**src/rtl/mb_access_scheduler.sv**
```systemverilog
// Round-robin dual-port access scheduler in front of memory_top, with read-tag tracking per port.
// Optional same-address A/B hazard blocking is enabled by defining MB_SCHED_ADDR_HAZARD_EN.
module mb_access_scheduler #(
    parameter int NUM_REQ    = 4,
    parameter int DATA_WIDTH = 12,
    parameter int ADDR_WIDTH = 8,
    parameter int RD_LATENCY = 1,
    parameter int ID_W       = $clog2(NUM_REQ)
) (
    input  logic                          clk,
    input  logic                          rst,
    input  logic [NUM_REQ-1:0]            i_req_valid,
    input  logic [NUM_REQ-1:0]            i_req_we,
    input  logic [NUM_REQ*ADDR_WIDTH-1:0] i_req_addr,
    input  logic [NUM_REQ*DATA_WIDTH-1:0] i_req_wdata,
    output logic [NUM_REQ-1:0]            o_req_ready,
    output logic                          o_ena,
    output logic                          o_wea,
    output logic                          o_enb,
    output logic                          o_web,
    output logic [ADDR_WIDTH-1:0]         o_addra,
    output logic [ADDR_WIDTH-1:0]         o_addrb,
    output logic [DATA_WIDTH-1:0]         o_data_in_a,
    output logic [DATA_WIDTH-1:0]         o_data_in_b,
    input  logic [DATA_WIDTH-1:0]         i_dout_a,
    input  logic [DATA_WIDTH-1:0]         i_dout_b,
    output logic                          o_rsp_valid_a,
    output logic                          o_rsp_valid_b,
    output logic [ID_W-1:0]               o_rsp_id_a,
    output logic [ID_W-1:0]               o_rsp_id_b,
    output logic [DATA_WIDTH-1:0]         o_rsp_data_a,
    output logic [DATA_WIDTH-1:0]         o_rsp_data_b
);

    logic [ID_W-1:0]       rr_ptr_q, rr_ptr_d;
    logic [ID_W-1:0]       scan_id_s [NUM_REQ];
    logic                  found_a_s, found_b_s, hazard_s, grant_b_s;
    logic [ID_W-1:0]       id_a_s, id_b_s;
    logic                  we_a_s, we_b_s;
    logic [ADDR_WIDTH-1:0] addr_a_s, addr_b_s;
    logic [DATA_WIDTH-1:0] wdata_a_s, wdata_b_s;

    logic                  ena_q, wea_q, enb_q, web_q;
    logic [ADDR_WIDTH-1:0] addra_q, addrb_q;
    logic [DATA_WIDTH-1:0] din_a_q, din_b_q;
    logic [RD_LATENCY:0]           tag_v_a_q, tag_v_b_q;
    logic [RD_LATENCY:0][ID_W-1:0] tag_id_a_q, tag_id_b_q;
    logic                  rsp_v_a_q, rsp_v_b_q;
    logic [ID_W-1:0]       rsp_id_a_q, rsp_id_b_q;
    logic [DATA_WIDTH-1:0] rsp_d_a_q, rsp_d_b_q;

    // Requester IDs in scan order starting at the round-robin pointer.
    always_comb begin
        for (int i = 0; i < NUM_REQ; i++) begin
            scan_id_s[i] = ID_W'((int'(rr_ptr_q) + i) % NUM_REQ);
        end
    end

    // First and second valid requesters in scan order become the A and B candidates.
    always_comb begin
        found_a_s = 1'b0;
        found_b_s = 1'b0;
        id_a_s    = '0;
        id_b_s    = '0;
        for (int i = 0; i < NUM_REQ; i++) begin
            if (i_req_valid[scan_id_s[i]] && !found_a_s) begin
                found_a_s = 1'b1;
                id_a_s    = scan_id_s[i];
            end else if (i_req_valid[scan_id_s[i]] && !found_b_s) begin
                found_b_s = 1'b1;
                id_b_s    = scan_id_s[i];
            end else begin
                found_b_s = found_b_s;
            end
        end
    end

    // Candidate request fields, hazard decision and final B grant.
    always_comb begin
        we_a_s    = i_req_we[id_a_s];
        we_b_s    = i_req_we[id_b_s];
        addr_a_s  = i_req_addr[int'(id_a_s)*ADDR_WIDTH +: ADDR_WIDTH];
        addr_b_s  = i_req_addr[int'(id_b_s)*ADDR_WIDTH +: ADDR_WIDTH];
        wdata_a_s = i_req_wdata[int'(id_a_s)*DATA_WIDTH +: DATA_WIDTH];
        wdata_b_s = i_req_wdata[int'(id_b_s)*DATA_WIDTH +: DATA_WIDTH];
`ifdef MB_SCHED_ADDR_HAZARD_EN
        hazard_s  = found_b_s && (addr_a_s == addr_b_s) && (we_a_s || we_b_s);
`else
        hazard_s  = 1'b0;
`endif
        grant_b_s = found_b_s && !hazard_s;
    end

    // Ready is asserted only for granted requesters; a blocked B keeps its place in the scan.
    always_comb begin
        for (int k = 0; k < NUM_REQ; k++) begin
            o_req_ready[k] = (found_a_s && (id_a_s == ID_W'(k))) ||
                             (grant_b_s && (id_b_s == ID_W'(k)));
        end
        if (grant_b_s) begin
            rr_ptr_d = ID_W'((int'(id_b_s) + 1) % NUM_REQ);
        end else if (found_a_s) begin
            rr_ptr_d = ID_W'((int'(id_a_s) + 1) % NUM_REQ);
        end else begin
            rr_ptr_d = rr_ptr_q;
        end
    end

    // Pointer, port registers, read-tag pipelines and response registers.
    always_ff @(posedge clk or posedge rst) begin
        if (rst) begin
            rr_ptr_q   <= '0;
            ena_q      <= 1'b0;
            wea_q      <= 1'b0;
            enb_q      <= 1'b0;
            web_q      <= 1'b0;
            addra_q    <= '0;
            addrb_q    <= '0;
            din_a_q    <= '0;
            din_b_q    <= '0;
            tag_v_a_q  <= '0;
            tag_v_b_q  <= '0;
            tag_id_a_q <= '0;
            tag_id_b_q <= '0;
            rsp_v_a_q  <= 1'b0;
            rsp_v_b_q  <= 1'b0;
            rsp_id_a_q <= '0;
            rsp_id_b_q <= '0;
            rsp_d_a_q  <= '0;
            rsp_d_b_q  <= '0;
        end else begin
            rr_ptr_q <= rr_ptr_d;
            ena_q    <= found_a_s;
            wea_q    <= found_a_s && we_a_s;
            enb_q    <= grant_b_s;
            web_q    <= grant_b_s && we_b_s;
            if (found_a_s) begin
                addra_q <= addr_a_s;
                din_a_q <= wdata_a_s;
            end
            if (grant_b_s) begin
                addrb_q <= addr_b_s;
                din_b_q <= wdata_b_s;
            end
            tag_v_a_q  <= {tag_v_a_q[RD_LATENCY-1:0], found_a_s && !we_a_s};
            tag_v_b_q  <= {tag_v_b_q[RD_LATENCY-1:0], grant_b_s && !we_b_s};
            tag_id_a_q <= {tag_id_a_q[RD_LATENCY-1:0], id_a_s};
            tag_id_b_q <= {tag_id_b_q[RD_LATENCY-1:0], id_b_s};
            rsp_v_a_q  <= tag_v_a_q[RD_LATENCY];
            rsp_v_b_q  <= tag_v_b_q[RD_LATENCY];
            if (tag_v_a_q[RD_LATENCY]) begin
                rsp_id_a_q <= tag_id_a_q[RD_LATENCY];
                rsp_d_a_q  <= i_dout_a;
            end
            if (tag_v_b_q[RD_LATENCY]) begin
                rsp_id_b_q <= tag_id_b_q[RD_LATENCY];
                rsp_d_b_q  <= i_dout_b;
            end
        end
    end

    assign o_ena         = ena_q;
    assign o_wea         = wea_q;
    assign o_enb         = enb_q;
    assign o_web         = web_q;
    assign o_addra       = addra_q;
    assign o_addrb       = addrb_q;
    assign o_data_in_a   = din_a_q;
    assign o_data_in_b   = din_b_q;
    assign o_rsp_valid_a = rsp_v_a_q;
    assign o_rsp_valid_b = rsp_v_b_q;
    assign o_rsp_id_a    = rsp_id_a_q;
    assign o_rsp_id_b    = rsp_id_b_q;
    assign o_rsp_data_a  = rsp_d_a_q;
    assign o_rsp_data_b  = rsp_d_b_q;

endmodule

```
**config.mk**
```make
export PLATFORM = asap7
export DESIGN_NAME = mb_access_scheduler
export DESIGN_NICKNAME = d
export VERILOG_FILES = /design/src/rtl/mb_access_scheduler.sv
export SDC_FILE = /design/constraint.sdc
export NUM_CORES = 1
export LEC_CHECK = 0
export BUFFER_PORTS_ARGS = -buffer_cell BUFx2_ASAP7_75t_R
export CAP_MARGIN = 20
export CORE_UTILIZATION = 35
export CORNER = TC
export DETAILED_ROUTE_END_ITERATION = 7
export GPL_TIMING_DRIVEN = 0
export PLACE_DENSITY_LB_ADDON = 0.05
export SETUP_SLACK_MARGIN = 10.0
export SLEW_MARGIN = 20
export SYNTH_ARGS = -nofsm -noshare
export SYNTH_HDL_FRONTEND = slang
export SYNTH_SLANG_ARGS = --single-unit
```
**constraint.sdc**
```tcl
# times in ps, capacitances in fF
create_clock -name clk -period 370 [get_ports clk]
set_clock_uncertainty 20 [all_clocks]
set_input_delay 18.5 -clock clk [delete_from_list [all_inputs] [get_ports clk]]
set_output_delay 18.5 -clock clk [all_outputs]
set_load 5 [all_outputs]
```
Word-level counts from Yosys, hierarchy flattened
Index checks and enable logic that the tools add are counted.
W data, S select, Z words.
- register bits after elaboration: 88
- input port bits: 114
- output and inout port bits: 78
- logic and storage cells: 113
- add/subtract/negate cells: 5
- multipliers: 2
- $lt $le $gt $ge: 6
- equality and inequality tests: 6
- shift-type cells: 4
- mux-type cells: 36
- reductions and logical operators: 33
- operators by type and width (kind ; number):
    $shiftx A48 B7 Y12 ; 2
    $shiftx A32 B6 Y8 ; 2
    $mux W2 ; 13
    $logic_and A1 B1 Y1 ; 18
    $lt A2 B3 Y1 const B ; 6
    $mux W1 ; 17
    $bmux W1 S2 ; 6
    $eq A2 B2 Y1 const B ; 4
    $logic_not A1 Y1 ; 8
    $mul A2 B2 Y4 const B ; 2
    $add A2 B1 Y2 const B ; 3
    $add A2 B2 Y2 const B ; 2
    $eq A2 B1 Y1 const B ; 2
    $logic_not A2 Y1 ; 2
    $logic_or A1 B1 Y1 ; 4
    $reduce_bool A2 Y1 ; 1

Logic depth before layout (Yosys ltp)
Gate-level depths: netlist of the first run.
- depth in word-level cells: 20
- mapped depth: 11
- gate-level depth less buffers: 9

Least setup slack after synthesis of the first run
No wires, ideal clock.
- path kind: register to register
- start: register rr_ptr_q[1]
- end: register addrb_q[0], in the netlist o_addrb[0]
- setup time: 19.0 ps
- arrival: 309.1 ps
- data required time: 331.0 ps
- slack: 21.9 ps
- cell stages (with the launch flop): 11
- buffers on the path: 3
- period minus slack after synthesis: 348.1 ps
- cell sequence: DFFASRHQNx1 BUFx6f BUFx3 NOR2x1 OA211x2 AOI211x1 AND2x2 INVx2 BUFx2 AND3x1 OA31x2
- cells in the longest elaborated chain, start to end: 17
- elaborated cells between the ends (all ways): 42
- those cells by class: 3 x add/sub; 1 x shift; 26 x mux; 12 x reduce/logical
- ends and longest elaborated chain (what ; line ; RTL):
    from (decl) ; 35 ; logic [ID_W-1:0] rr_ptr_q, rr_ptr_d;
    from (signal assigned) ; 132 ; rr_ptr_q <= rr_ptr_d;
    $bmux W1 S2 ; 66, 69 ;
    $mux W1 (not written as such) ; 66, 69 ;
    $mux W1 ; 66, 69 ;
    $mux W1 ; 66 ; if (i_req_valid[scan_id_s[i]] && !found_a_s) begin
    $logic_not A1 Y1 ; 69 ; end else if (i_req_valid[scan_id_s[i]] && !found_b_s) begin
    $logic_and A1 B1 Y1 ; 69 ;
    $mux W1 ; 69 ;
    $mux W1 ; 66 ;
    $logic_not A1 Y1 ; 69 ;
    $logic_and A1 B1 Y1 ; 69 ;
    $mux W1 ; 69 ;
    $mux W1 ; 66 ;
    $logic_not A1 Y1 ; 69 ;
    $logic_and A1 B1 Y1 ; 69 ;
    $mux W2 ; 69 ;
    $mux W2 ; 66 ;
    $shiftx A32 B6 Y8 ; 83 ; addr_b_s = i_req_addr[int'(id_b_s)*ADDR_WIDTH +: ADDR_WIDTH];
    to (signal assigned) ; 142 ; addrb_q <= addr_b_s;
    to (decl) ; 44 ; logic [ADDR_WIDTH-1:0] addra_q, addrb_q;
Parallel ways exist; a longest one is shown, timed or not. The select of a mux whose other input is x is not followed.
A chain may end at the register's enable or synchronous reset.

Worst setup path after layout of the first run
- start: register rr_ptr_q[1]
- end: output o_req_ready[2]
- cells in the longest elaborated chain, start to end: 19
- elaborated cells between the ends (all ways): 50
- those cells by class: 3 x add/sub; 2 x eq/ne; 30 x mux; 15 x reduce/logical
- ends and longest elaborated chain (what ; line ; RTL):
    $bmux W1 S2 ; 66, 69 ;
    $mux W1 (not written as such) ; 66, 69 ;
    $mux W1 ; 66, 69 ;
    $mux W1 ; 66 ;
    $logic_not A1 Y1 ; 69 ;
    $logic_and A1 B1 Y1 ; 69 ;
    $mux W1 ; 69 ;
    $mux W1 ; 66 ;
    [3 not listed] ; n/a ;
    $mux W1 ; 66 ;
    $logic_not A1 Y1 ; 69 ;
    $logic_and A1 B1 Y1 ; 69 ;
    $mux W2 ; 69 ;
    $mux W2 ; 66 ;
    $eq A2 B2 Y1 ; 98 ; (grant_b_s && (id_b_s == ID_W'(k)));
    $logic_and A1 B1 Y1 ; 98 ;
    $logic_or A1 B1 Y1 * ; 97 ; o_req_ready[k] = (found_a_s && (id_a_s == ID_W'(k))) ||
    to (decl) ; 16 ; output logic [NUM_REQ-1:0] o_req_ready,
Mark *: on every way between the ends. The rest lies on a longest branch, timed or not. The select of a mux whose other input is x is not followed.

==> metrics.md, run 1 <==
| Metric | Value |
|---|---|
| Gr ovfl total | 0 |
| Status | finished, violations left |
| Max Fclk | 2510 MHz |
| Crit path buf inv count | 4 |
| M3 Resource Use GR | between 20% and 30% |
| Hold Path Class | in -> reg |
| Clock slew at reported path FFs | 31 ps |
| Max incr delay on CP | 70 ps |
| Area growth syn-to-layout | 61.4% |
| Worst-path maximum fanout | 6 |
| Worst setup SP type | register |
| DR WL/cell | ~2.1 um |
| Pin count of the biggest net entering global routing | 32 |
| Setup Viol. Count Final | 31 |
| Post-synthesis register bit count | 88 |
| Minimum clock period | 399 ps |
| Nets | 1283 |
| CP Class | reg -> out |
| Grt M4 use | 2.85% |
| GRT Max-Usage Layer | M3 |
| PwrDens | 14600 nW/um2 |
| Fraction of layout cells with a size suffix above 1 | 60.8% |
| Cells after Synth | 580 |
| Sequential fraction of the synthesis area | 42.1% |
| Drc violations | 0 |
| Yosys Warn Count | 1 |
| DP Wirelength | 1830 um |
| Mapped cell area | 79.2 um2 |
| Final hold vios | 0 |
| CTS tree | done |
| DIE AREA | 290 um2 |
| Initial Utilization | 35.5% |
| Maximum vdd drop | 0.00423 V |
| Diode count | 0 |
| Vias in the first global route | 7702 |
| Post-route ant nets | 0 |
| Req. time, crit path | 332 ps |
| Utilization after layout | 57.3% |
| Unrepaired setup endpoints after global routing | true |
| Fin. max-slew vios | 0 |
| IO buf count | between 150 and 200 |
| Via Count | 8280 |
| Vert. Die Dim | 17.0 um |
| Drt first pass iters | 4 |
| Clock latency on the worst-skew pair | 67 ps |
| Worst-margin pin slew | approximately 140 ps |
| Global-route wire length before repair | 4000 um |
| Period Utilization, post-route | 108% |
| Clk sinks | 88 |
| Leakage | between 0.09 and 0.1 uW |
| GPL Wtd Cong | 0.560 |
| Total number of H-tree levels | 3 |
| CORE AREA | approximately 220 um2 |
| CP delay by family, top | buffers and inverters |
| Slew Limit Headroom | 55.2% |
| Drt via density | 6.45 |
| CTS Buffer Depth | 2 |
| DRT Wirelength | ~2800 um |
| Iter 0 DRT Violations | 217 |
| # IOs | 192 |
| M2 Track Usage GR | 23.6% |
| Total negative setup slack | -255 ps |
| CP most frequent cell | BUFx6f |
| CTS buffer count | 9 |
| Synthesized area per cell | 0.136 um2 |
| CP cell instances | BUFx6f, BUFx12f, AND2x4, OA211x2, AOI211x1, AND3x1, BUFx6f, OR2x2, BUFx6f |
| Yosys cell types | 37 |
| Critical Path AT | 360 ps |
| Failing checks | negative setup slack |
| Std-Cell Rows | between 50 and 60 |
| Max_cap viols | 0 |
| Worst path slowest cell | DFFASRHQNx1 |
| Setup ws final | -28.8 ps |
| Crit end category | output port |
| Width of the die | between 15 and 20 um |
| All-Layer GR Usage | 11.0% |
| Root Driver | BUFx4 |
==> layout by cell type, fill, tap and decap left out, types with 8 or more instances in the layout <==
master | netlist | layout
AND2x2 | 67 | 62
AND3x1 | 33 | 31
AND4x1 | 12 | 12
AO21x1 | 71 | 71
AO221x1 | 22 | 22
AO222x2 | 20 | 20
BUFx12f | 1 | 8
BUFx2 | 26 | 481
BUFx3 | 8 | 21
BUFx4 | 0 | 9
BUFx6f | 4 | 17
DFFASRHQNx1 | 88 | 88
INVx1 | 87 | 86
NAND2x1 | 38 | 38
OA21x2 | 34 | 34
OA22x2 | 10 | 10
OA31x2 | 10 | 10
TIEHIx1 | 1 | 88
==> report_power, final <==
part	internal (uW)	leakage, uW	switching [uW]	total (uW)
sequential	445	0.0155	56.7	502
combinational	571	0.0779	614	1180
clock	63.3	0.00206	113	176
==> cell type report <==
| type | instances | area [um2] |
|---|---|---|
| multi-input combinational | 356 | 38.4 |
| clock inverter | 6 | 1.02 |
| timing repair buffer | 492 | 38.0 |
| inverter | 96 | 4.68 |
| clock buffer | 10 | 1.09 |
| sequential | 88 | 33.4 |
| buffer | 38 | 4.21 |
| tie | 88 | 3.85 |
| tap | 110 | 3.21 |
| fill | 1246 | 95.1 |
==> per-layer routing <==
layer | wire, um | vias up
M1 | - | 3083
M2 | 982 | 4461
M3 | 1420 | 613
M4 | 251 | 123
M5 | 102 | 0
M6 | 0 | 0
M7 | 0 | -
==> per-stage QoR <==
stage | total power, uW | hold slack, ps | setup WS, ps | instance area, um2 | cells
detailed placement | 1490 | 22.5 | -16.7 | 101 | 967
global route | 1920 | 0.288 | -39.7 | 128 | 1284
finish | 1860 | 2.73 | -28.8 | 128 | 1284
global placement | 1480 | 22.1 | -14.9 | 99.9 | 965
CTS | 1830 | -23.9 | -29.7 | 121 | 1209
floorplan | 1250 | 5.64 | 21.9 | 83.0 | 667
==> synth_stat cells <==
| cell type | number | area, um2 |
|---|---|---|
| OR3x1 | 3 | 0.262 |
| BUFx12f | 1 | 0.262 |
| AND2x4 | 2 | 0.292 |
| BUFx6f | 4 | 0.583 |
| INVx5 | 1 | 0.102 |
| OR2x2 | 5 | 0.437 |
| AO32x1 | 1 | 0.117 |
| OA31x2 | 10 | 2.19 |
| AND2x2 | 67 | 5.86 |
| DFFASRHQNx1 | 88 | 33.4 |
| OA211x2 | 3 | 0.350 |
| INVx8 | 1 | 0.146 |
| MAJx2 | 1 | 0.131 |
| AND3x1 | 33 | 2.89 |
| XOR2x2 | 2 | 0.321 |
| AO21x1 | 71 | 6.21 |
| OA21x2 | 34 | 3.47 |
| NAND2x1 | 38 | 3.32 |
| AOI21x1 | 3 | 0.350 |
| AO222x2 | 20 | 3.50 |
| AOI211x1 | 1 | 0.175 |
| INVx3 | 2 | 0.146 |
| OAI22x1 | 1 | 0.146 |
| INVx2 | 5 | 0.292 |
| OAI21x1 | 3 | 0.350 |
| BUFx2 | 26 | 1.90 |
| NOR2x1 | 5 | 0.437 |
| TIEHIx1 | 1 | 0.0437 |
| AO22x1 | 6 | 0.787 |
| INVx1 | 87 | 3.81 |
| NAND2x2 | 1 | 0.146 |
| AO221x1 | 22 | 3.21 |
| AO21x2 | 1 | 0.102 |
| BUFx3 | 8 | 0.700 |
| OR4x1 | 1 | 0.102 |
| AND4x1 | 12 | 1.22 |
| OA22x2 | 10 | 1.46 |
==> state kept, by name, indices dropped and copies added (netlist names) <==
signal and cells:
o_addra 8, o_addrb 8, o_data_in_a 12, o_data_in_b 12
o_ena 1, o_enb 1, o_rsp_data_a 12, o_rsp_data_b 12
o_rsp_id_a 2, o_rsp_id_b 2, o_rsp_valid_a 1, o_rsp_valid_b 1
o_wea 1, o_web 1, rr_ptr_q 2, tag_id_a_q 4
tag_id_b_q 4, tag_v_a_q 2, tag_v_b_q 2
==> what timing repair did <==
item,4_1_cts,5_1_grt
endpoints found under the setup margin,41,46
setup buffers,20,2
gates cloned,4,2
pin swaps,22,12
resized for setup,55,22
endpoints found under the hold margin,113,55
hold buffers,202,73
==> cells by family after synthesis <==
family | after synthesis | synth area share [%]
AOI/OAI and AO/OA | 186 | 28.3
other | 1 | 0.0552
DFF | 88 | 42.1
adders and majority gates | 1 | 0.166
and+or+nand+nor | 167 | 18.9
xor gates and xnor gates | 2 | 0.405
buffers and inverters | 135 | 10.0
==> path summary, 6_finish.rpt <==
kind	from	endpoint	slack (ps)	cells past startpoint
worst min-delay path	i_req_addr[31]	o_addrb[7]	3	5
min in group asynchronous	rst	o_rsp_data_a[9]	16	7
worst max-delay path	rr_ptr_q[1]	o_req_ready[2]	-29	9
max in group asynchronous	rst	o_data_in_b[2]	243	7
worst min register to register	tag_id_a_q[1]	tag_id_a_q[3]	24	1
worst max register to register	rr_ptr_q[1]	o_addra[7]	-16	13
==> worst min-delay path, delay by kind of cell <==
family / cells / cell delay, ps
compound gates: 1 / 23
buf+inv: 3 / 51
simple gates: 1 / 15
Power figures use the tool's default switching activity.
==> run 2, diff against run 1 <==
Settings changed: ABC_AREA set to 1.
==> metrics.md, run 2 <==
| Metric | Value |
|---|---|
| Status | finished, violations left (unchanged) |
| Failing checks | negative setup slack (unchanged) |
| Vias in the first global route | 8928 (was 7702) |
| CTS tree | done (unchanged) |
| Synthesized area per cell | 0.129 um2 (was 0.136 um2) |
| Iter 0 DRT Violations | 140 (was 217) |
| Max incr delay on CP | 77 ps (was 70 ps) |
| DRT Wirelength | 3150 um (was 2750 um) |
| Vert. Die Dim | 18.8 um (was 17.0 um) |
| Gr ovfl total | 0 (unchanged) |
| Synth top area cells | DFFASRHQNx1, AOI21x1, NAND3x1 (was DFFASRHQNx1, AO21x1, AND2x2) |
| Std-Cell Rows | 61 (was 55) |
| Drt via density | 6.20 (was 6.45) |
| Fin. max-slew vios | 0 (unchanged) |
| GPL Wtd Cong | 0.578 (was 0.560) |
| Yosys cell types | 24 (was 37) |
| Hold Path Class | in -> reg (unchanged) |
| Clock slew at reported path FFs | 35 ps (was 31 ps) |
| Worst reg2reg startpoint | rr_ptr_q[0] (was rr_ptr_q[1]) |
| Pin count of the biggest net entering global routing | 35 (was 32) |
| Unrepaired setup endpoints after global routing | true (unchanged) |
| Clk sinks | 88 (unchanged) |
| Slew Limit Headroom | 68.7% (was 55.2%) |
| DIE AREA | 352 um2 (was 290 um2) |
| Setup Viol. Count Final | 51 (was 31) |
| Hold path start | i_req_wdata[15] (was i_req_addr[31]) |
| Primary FF master, synth | DFFASRHQNx1 (unchanged) |
| Crit end category | output port (unchanged) |
| Nets | 1526 (was 1283) |
| Via Count | 9547 (was 8280) |
| Synth top cells by count | AOI21x1, INVx1, NOR2x1 (was DFFASRHQNx1, INVx1, AO21x1) |
| Fin area | 159 um2 (was 128 um2) |
| R2R depth | 18 (was 13) |
| Minimum clock period | 489 ps (was 399 ps) |
| CP Class | reg -> out (unchanged) |
| Yosys top cell area share | 33.9% (was 42.1%) |
| CP most frequent cell | BUFx6f (unchanged) |
| Sequential fraction of the synthesis area | 33.9% (was 42.1%) |
| Yosys Warn Count | 1 (unchanged) |
| Req. time, crit path | 332 ps (about the same) |
| Fraction of layout cells with a size suffix above 1 | 48.8% (was 60.8%) |
| Critical Path AT | 451 ps (was 360 ps) |
| Clock latency on the worst-skew pair | 69 ps (was 67 ps) |
| Most frequent cells in the layout | BUFx2, AOI21x1, INVx1 (was BUFx2, DFFASRHQNx1, TIEHIx1) |
| Commonest non-fill, non-tap cell in the layout | BUFx2 (unchanged) |
| CTS Buffer Depth | 2 (unchanged) |
| Final hold vios | 0 (unchanged) |
| Drc violations | 0 (unchanged) |
| # IOs | 192 (unchanged) |
| Global-route wire length before repair | 4700 um (was 4000 um) |
| Post-route ant nets | 0 (unchanged) |
| Root Driver | BUFx4 (unchanged) |
| Worst-path maximum fanout | 5 (was 6) |
| Max Fclk | 2040 MHz (was 2510 MHz) |
| IO buf count | 191 (was 188) |
| Worst hold endpoint | o_data_in_a[3] (was o_addrb[7]) |
| CTS buffer count | 9 (unchanged) |
| Worst path slowest cell | DFFASRHQNx1 (unchanged) |
| All-Layer GR Usage | 10.8% (was 11.0%) |
| Max_cap viols | 0 (unchanged) |
| Post-synthesis register bit count | 88 (unchanged) |
| DR WL/cell | 2.05 um (was 2.14 um) |
| Setup slack, reg-to-reg | -110 ps (was -16 ps) |
| Largest area contributor in the netlist | DFFASRHQNx1 (unchanged) |
| CP cell instances | BUFx6f, XOR2x2, OAI21x1, NAND2x2, BUFx3, OAI21x1, NOR2x1, AOI21x1, OAI21x1, BUFx6f, NOR2x2, BUFx6f, AO22x2, BUFx6f (was BUFx6f, BUFx12f, AND2x4, OA211x2, AOI211x1, AND3x1, BUFx6f, OR2x2, BUFx6f) |
| Worst Hold Depth | 6 (was 5) |
| Diode count | 0 (unchanged) |
| Top-count cell post-synth | AOI21x1 (was DFFASRHQNx1) |
| Setup ws final | -119 ps (was -28.8 ps) |
| CORE AREA | 276 um2 (was 223 um2) |
| Worst-margin pin slew | 100 ps (was 143 ps) |
| Drt first pass iters | 3 (was 4) |
| Dpl cell area | 122 um2 (was 101 um2) |
| Width of the die | 18.8 um (was 17.0 um) |
| DP Wirelength | 2210 um (was 1830 um) |
| Cells after Synth | 762 (was 580) |
| Period Utilization, post-route | 132% (was 108%) |
| Worst R2R End | o_data_in_a[2] (was o_addra[7]) |
| Worst setup SP type | register (unchanged) |
| Initial Utilization | 35.7% (was 35.5%) |
| Async SR Flop Fraction | 100% (unchanged) |
| Area growth syn-to-layout | 61.5% (was 61.4%) |
| Mapped cell area | 98.4 um2 (was 79.2 um2) |
| Total number of H-tree levels | 3 (unchanged) |
[run 2: cell types whose count changed after synthesis, moves of 13 or more]
cell / change
NAND3x1: +67
NOR2x1: +88
AND2x2: -55
AOI21x1: +127
INVx1: +24
AO222x2: -20
NOR3x1: +13
BUFx2: +15
AO21x1: -39
AO221x1: -22
OA21x2: -33
NAND2x1: +27
OAI21x1: +39
[run 2: cell families (layout without fill, tap and decap cells)]
group / Yosys count / count (layout) / share of synthesized area [%]
AO/OA/AOI/OAI: 208 / 208 / 23.7
XOR/XNOR: 2 / 2 / 0.326
adder cells (fa/ha/maj): 2 / 2 / 0.267
buffers and inverters: 164 / 732 / 9.13
flip-flops: 88 / 88 / 33.9
other: 1 / 88 / 0.0444
AND/OR/NAND/NOR: 297 / 297 / 32.6
[run 2: routing by layer]
metal	GRT usage [%]	share of wire, %	wire, um
M7	0	0	0
M2	25.8	40	1270
M6	0	0	0
M4	2.43	8.3	262
M5	2.38	3.1	97
M3	21.9	48	1520
[run 2: worst max-delay path, delay by kind of cell (launching register included)]
kind / cells / cell delay (ps)
compound gates: 5 / 86
xor+xnor: 1 / 38
buf+inv: 5 / 117
flops: 1 / 77
simple gates: 3 / 59
[run 2: what timing repair did]
item,in CTS,in global routing
cloned,7,2
setup buffers,44,13
gates resized for setup,135,33
pin swaps,43,34
hold buffers,247,51
setup endpoints to repair,55,52
endpoints found under the hold margin,156,42
[run 2: cell type report]
type                       instances  area [um2]
sequential                        88        33.4
clock buffer                       9       0.919
buffer                            53        7.36
timing repair buffer             552        45.2
fill                            1535         117
tap                              122        3.56
clock inverter                     7        1.44
tie                               88        3.85
multi-input combinational        509        58.3
inverter                         111        5.03
[run 2: worst max path at each step]
| stage | to | startpoint | slack, ps |
|---|---|---|---|
| floorplan | o_addra[0] | rr_ptr_q[0] | -51 |
| global placement | o_addra[7] | rr_ptr_q[0] | -106 |
| detailed placement | o_addra[7] | rr_ptr_q[0] | -103 |
| CTS | o_req_ready[1] | rr_ptr_q[0] | -124 |
| global route | o_req_ready[0] | rr_ptr_q[0] | -137 |
| finish | o_req_ready[0] | rr_ptr_q[0] | -119 |
[run 2: stage by stage]
stage	hold slack, ps	setup TNS (ps)	util [%]	std cells	setup WS (ps)
after floorplan	5.65	-1751	-	849	-51.2
after global placement	22.2	-4208	44.0	1162	-106
after detailed placement	21.1	-4066	44.2	1164	-103
after CTS	-18.8	-4003	55.5	1478	-124
after global routing	0.0771	-5051	57.7	1539	-137
final	0.0408	-4357	57.7	1539	-119
Power of run 2 is not shown: default switching activity piles up to over one toggle a cycle in this logic, so the estimate is an artifact.
==> run 3, diff against run 2 <==
--- a/config.mk
+++ b/config.mk
@@ -10,3 +10,3 @@
 export CAP_MARGIN = 20
-export CORE_UTILIZATION = 35
+export CORE_UTILIZATION = 55
 export CORNER = TC
@@ -14,2 +14,3 @@
 export GPL_TIMING_DRIVEN = 0
+export MAX_ROUTING_LAYER = M5
 export PLACE_DENSITY_LB_ADDON = 0.05
==> constraint.sdc (replaced) <==
# times in ps, capacitances in fF
create_clock -name clk -period 370 [get_ports clk]
set_clock_uncertainty 20 [all_clocks]
set_input_delay 55.5 -clock clk [delete_from_list [all_inputs] [get_ports clk]]
set_output_delay 55.5 -clock clk [all_outputs]
set_load 5 [all_outputs]
==> metrics.md, run 3 (synthesized netlist as in run 2, its figures left out) <==
| Metric | Value |
|---|---|
| Hold Path Class | in -> reg (unchanged) |
| Req. time, crit path | 295 ps (was 332 ps) |
| Final hold vios | 0 (unchanged) |
| DRT Wirelength | 2730 um (was 3150 um) |
| Utilization after layout | 79.9% (was 57.7%) |
| DRT M2 WL | 905 um (was 1270 um) |
| Hold path start | i_req_wdata[35] (was i_req_wdata[15]) |
| Clk sinks | 88 (unchanged) |
| Most frequent cells in the layout | BUFx2, AOI21x1, INVx1 (unchanged) |
| GPL Wtd Cong | 0.663 (was 0.578) |
| Period Utilization, post-route | 140% (was 132%) |
| Drt via density | 6.66 (was 6.20) |
| Gr ovfl total | 0 (unchanged) |
| Fraction of layout cells with a size suffix above 1 | 39.5% (was 48.8%) |
| Nets | 1284 (was 1526) |
| Critical Path AT | 444 ps (was 451 ps) |
| CTS buffer count | 9 (unchanged) |
| Worst-margin pin slew | 96.1 ps (was 100 ps) |
| Clock slew at reported path FFs | 31 ps (was 35 ps) |
| Setup Viol. Count Final | 50 (was 51) |
| Vias in the first global route | 8240 (was 8928) |
| Fin. max-slew vios | 0 (unchanged) |
| Crit path launch | rr_ptr_q[0] (unchanged) |
| CP Class | reg -> out (unchanged) |
| Max incr delay on CP | 75 ps (was 77 ps) |
| Post-route ant nets | 0 (unchanged) |
| DIE AREA | 236 um2 (was 352 um2) |
| Initial Utilization | 55.8% (was 35.7%) |
| M4 Routed Length | 325 um (was 262 um) |
| Pin count of the biggest net entering global routing | 35 (unchanged) |
| Commonest non-fill, non-tap cell in the layout | BUFx2 (unchanged) |
| DR WL/cell | 2.14 um (was 2.05 um) |
| Unrepaired setup endpoints after global routing | true (unchanged) |
| Dpl cell area | 121 um2 (was 122 um2) |
| Worst reg2reg startpoint | rr_ptr_q[0] (unchanged) |
| CP cell instances | BUFx6f, XOR2x2, OAI21x1, NAND2x2, NOR2x2, BUFx6f, NAND2x2, NAND2x2, NAND2x2, BUFx6f, BUFx12f, AO22x2, BUFx6f (was BUFx6f, XOR2x2, OAI21x1, NAND2x2, BUFx3, OAI21x1, NOR2x1, AOI21x1, OAI21x1, BUFx6f, NOR2x2, BUFx6f, AO22x2, BUFx6f) |
| Max_cap viols | 0 (unchanged) |
| Pre-CTS setup slack | -118 ps (was -103 ps) |
| Worst-path maximum fanout | 6 (was 5) |
| Status | finished, violations left (unchanged) |
| Iter 0 DRT Violations | 83 (was 140) |
| Area growth syn-to-layout | 43.2% (was 61.5%) |
| M3 WL | 1370 um (was 1520 um) |
| CTS tree | done (unchanged) |
| CORE AREA | 176 um2 (was 276 um2) |
| Total number of H-tree levels | 3 (unchanged) |
| # IOs | 192 (unchanged) |
| Worst setup SP type | register (unchanged) |
| Via Count | 8475 (was 9547) |
| Minimum clock period | 519 ps (was 489 ps) |
| Failing checks | negative setup slack (unchanged) |
| IO buf count | 191 (unchanged) |
| Drt first pass iters | 4 (was 3) |
| Diode count | 0 (unchanged) |
| Fin area | 141 um2 (was 159 um2) |
| Width of the die | 15.4 um (was 18.8 um) |
| Max layer used | M5 (unchanged) |
| Drc violations | 0 (unchanged) |
| Root Driver | BUFx4 (unchanged) |
| Global-route wire length before repair | 4200 um (was 4700 um) |
| Max Fclk | 1930 MHz (was 2040 MHz) |
| Crit path buf inv count | 5 (unchanged) |
| Vert. Die Dim | 15.4 um (was 18.8 um) |
| DP Wirelength | 1960 um (was 2210 um) |
| All-Layer GR Usage | 18.7% (was 10.8%) |
| Worst path slowest cell | DFFASRHQNx1 (unchanged) |
| Std-Cell Rows | 49 (was 61) |
| CP delay by family, top | buffers and inverters (unchanged) |
| Clock latency on the worst-skew pair | 68 ps (was 69 ps) |
| Slew Limit Headroom | 70.0% (was 68.7%) |
| Crit end category | output port (unchanged) |
| Setup ws final | -149 ps (was -119 ps) |
| CTS Buffer Depth | 2 (unchanged) |
## run 3: cell types whose count changed in the layout (fill, tap and decap cells not counted), moves of 2 or more
| cell | previous run | this run |
|---|---|---|
| NAND2x2 | 26 | 19 |
| INVx1 | 102 | 100 |
| BUFx12f | 27 | 16 |
| BUFx2 | 502 | 271 |
| NAND2x1 | 42 | 49 |
| NAND3x1 | 67 | 48 |
| NAND3x2 | 0 | 19 |
## run 3: routing by layer
layer	up-vias	global-route usage, %
M5	0	4.13
M4	142	3.80
M7	-	-
M1	3171	-
M3	611	30.5
M2	4551	31.5
M6	0	-
## run 3: final cells by class
class | instances | area [um2]
Fill cell | 852 | 35.5
Clock inverter | 7 | 1.65
Multi-Input combinational cell | 509 | 60.4
Tap cell | 98 | 2.86
Tie cell | 88 | 3.85
Sequential cell | 88 | 33.4
Inverter | 111 | 5.10
Clock buffer | 9 | 0.919
Buffer | 53 | 6.59
Timing Repair Buffer | 310 | 26.2
## run 3: tightest hold or removal path: stages
cell and delay (ps):
BUFx2 18, OAI21x1 8, AOI21x1 9, NOR2x1 10, AOI21x1 9
## run 3: final timing paths
check                      slack [ps]               to  depth (start not counted)
min in group asynchronous          12  o_rsp_data_a[8]                          4
min                                 3  o_data_in_b[11]                          5
max reg2reg                       -94       o_addra[7]                         17
max in group asynchronous         235   o_data_in_a[6]                          5
max                              -149   o_req_ready[2]                         13
min reg2reg                        23     tag_v_a_q[1]                          1
## run 3: per-stage QoR
stage	TNS, ps	std cells	hold slack [ps]
final	-3780	1273	3.13
after global routing	-4401	1273	0.276
after global placement	-5216	1138	26.9
after CTS	-3522	1266	0.632
after detailed placement	-3995	1140	26.9
after floorplan	-1977	849	26.6
## run 3: timing repair
item                                    in CTS  in global routing
pin swaps                                   71                  8
resized for setup                          129                 14
endpoints found under the hold margin       65                  1
setup buffers                               41                  8
gates cloned                                 4                  0
endpoints found under the setup margin      55                 54
hold buffers                                65                  1
Power of run 3 is left out for the same reason.
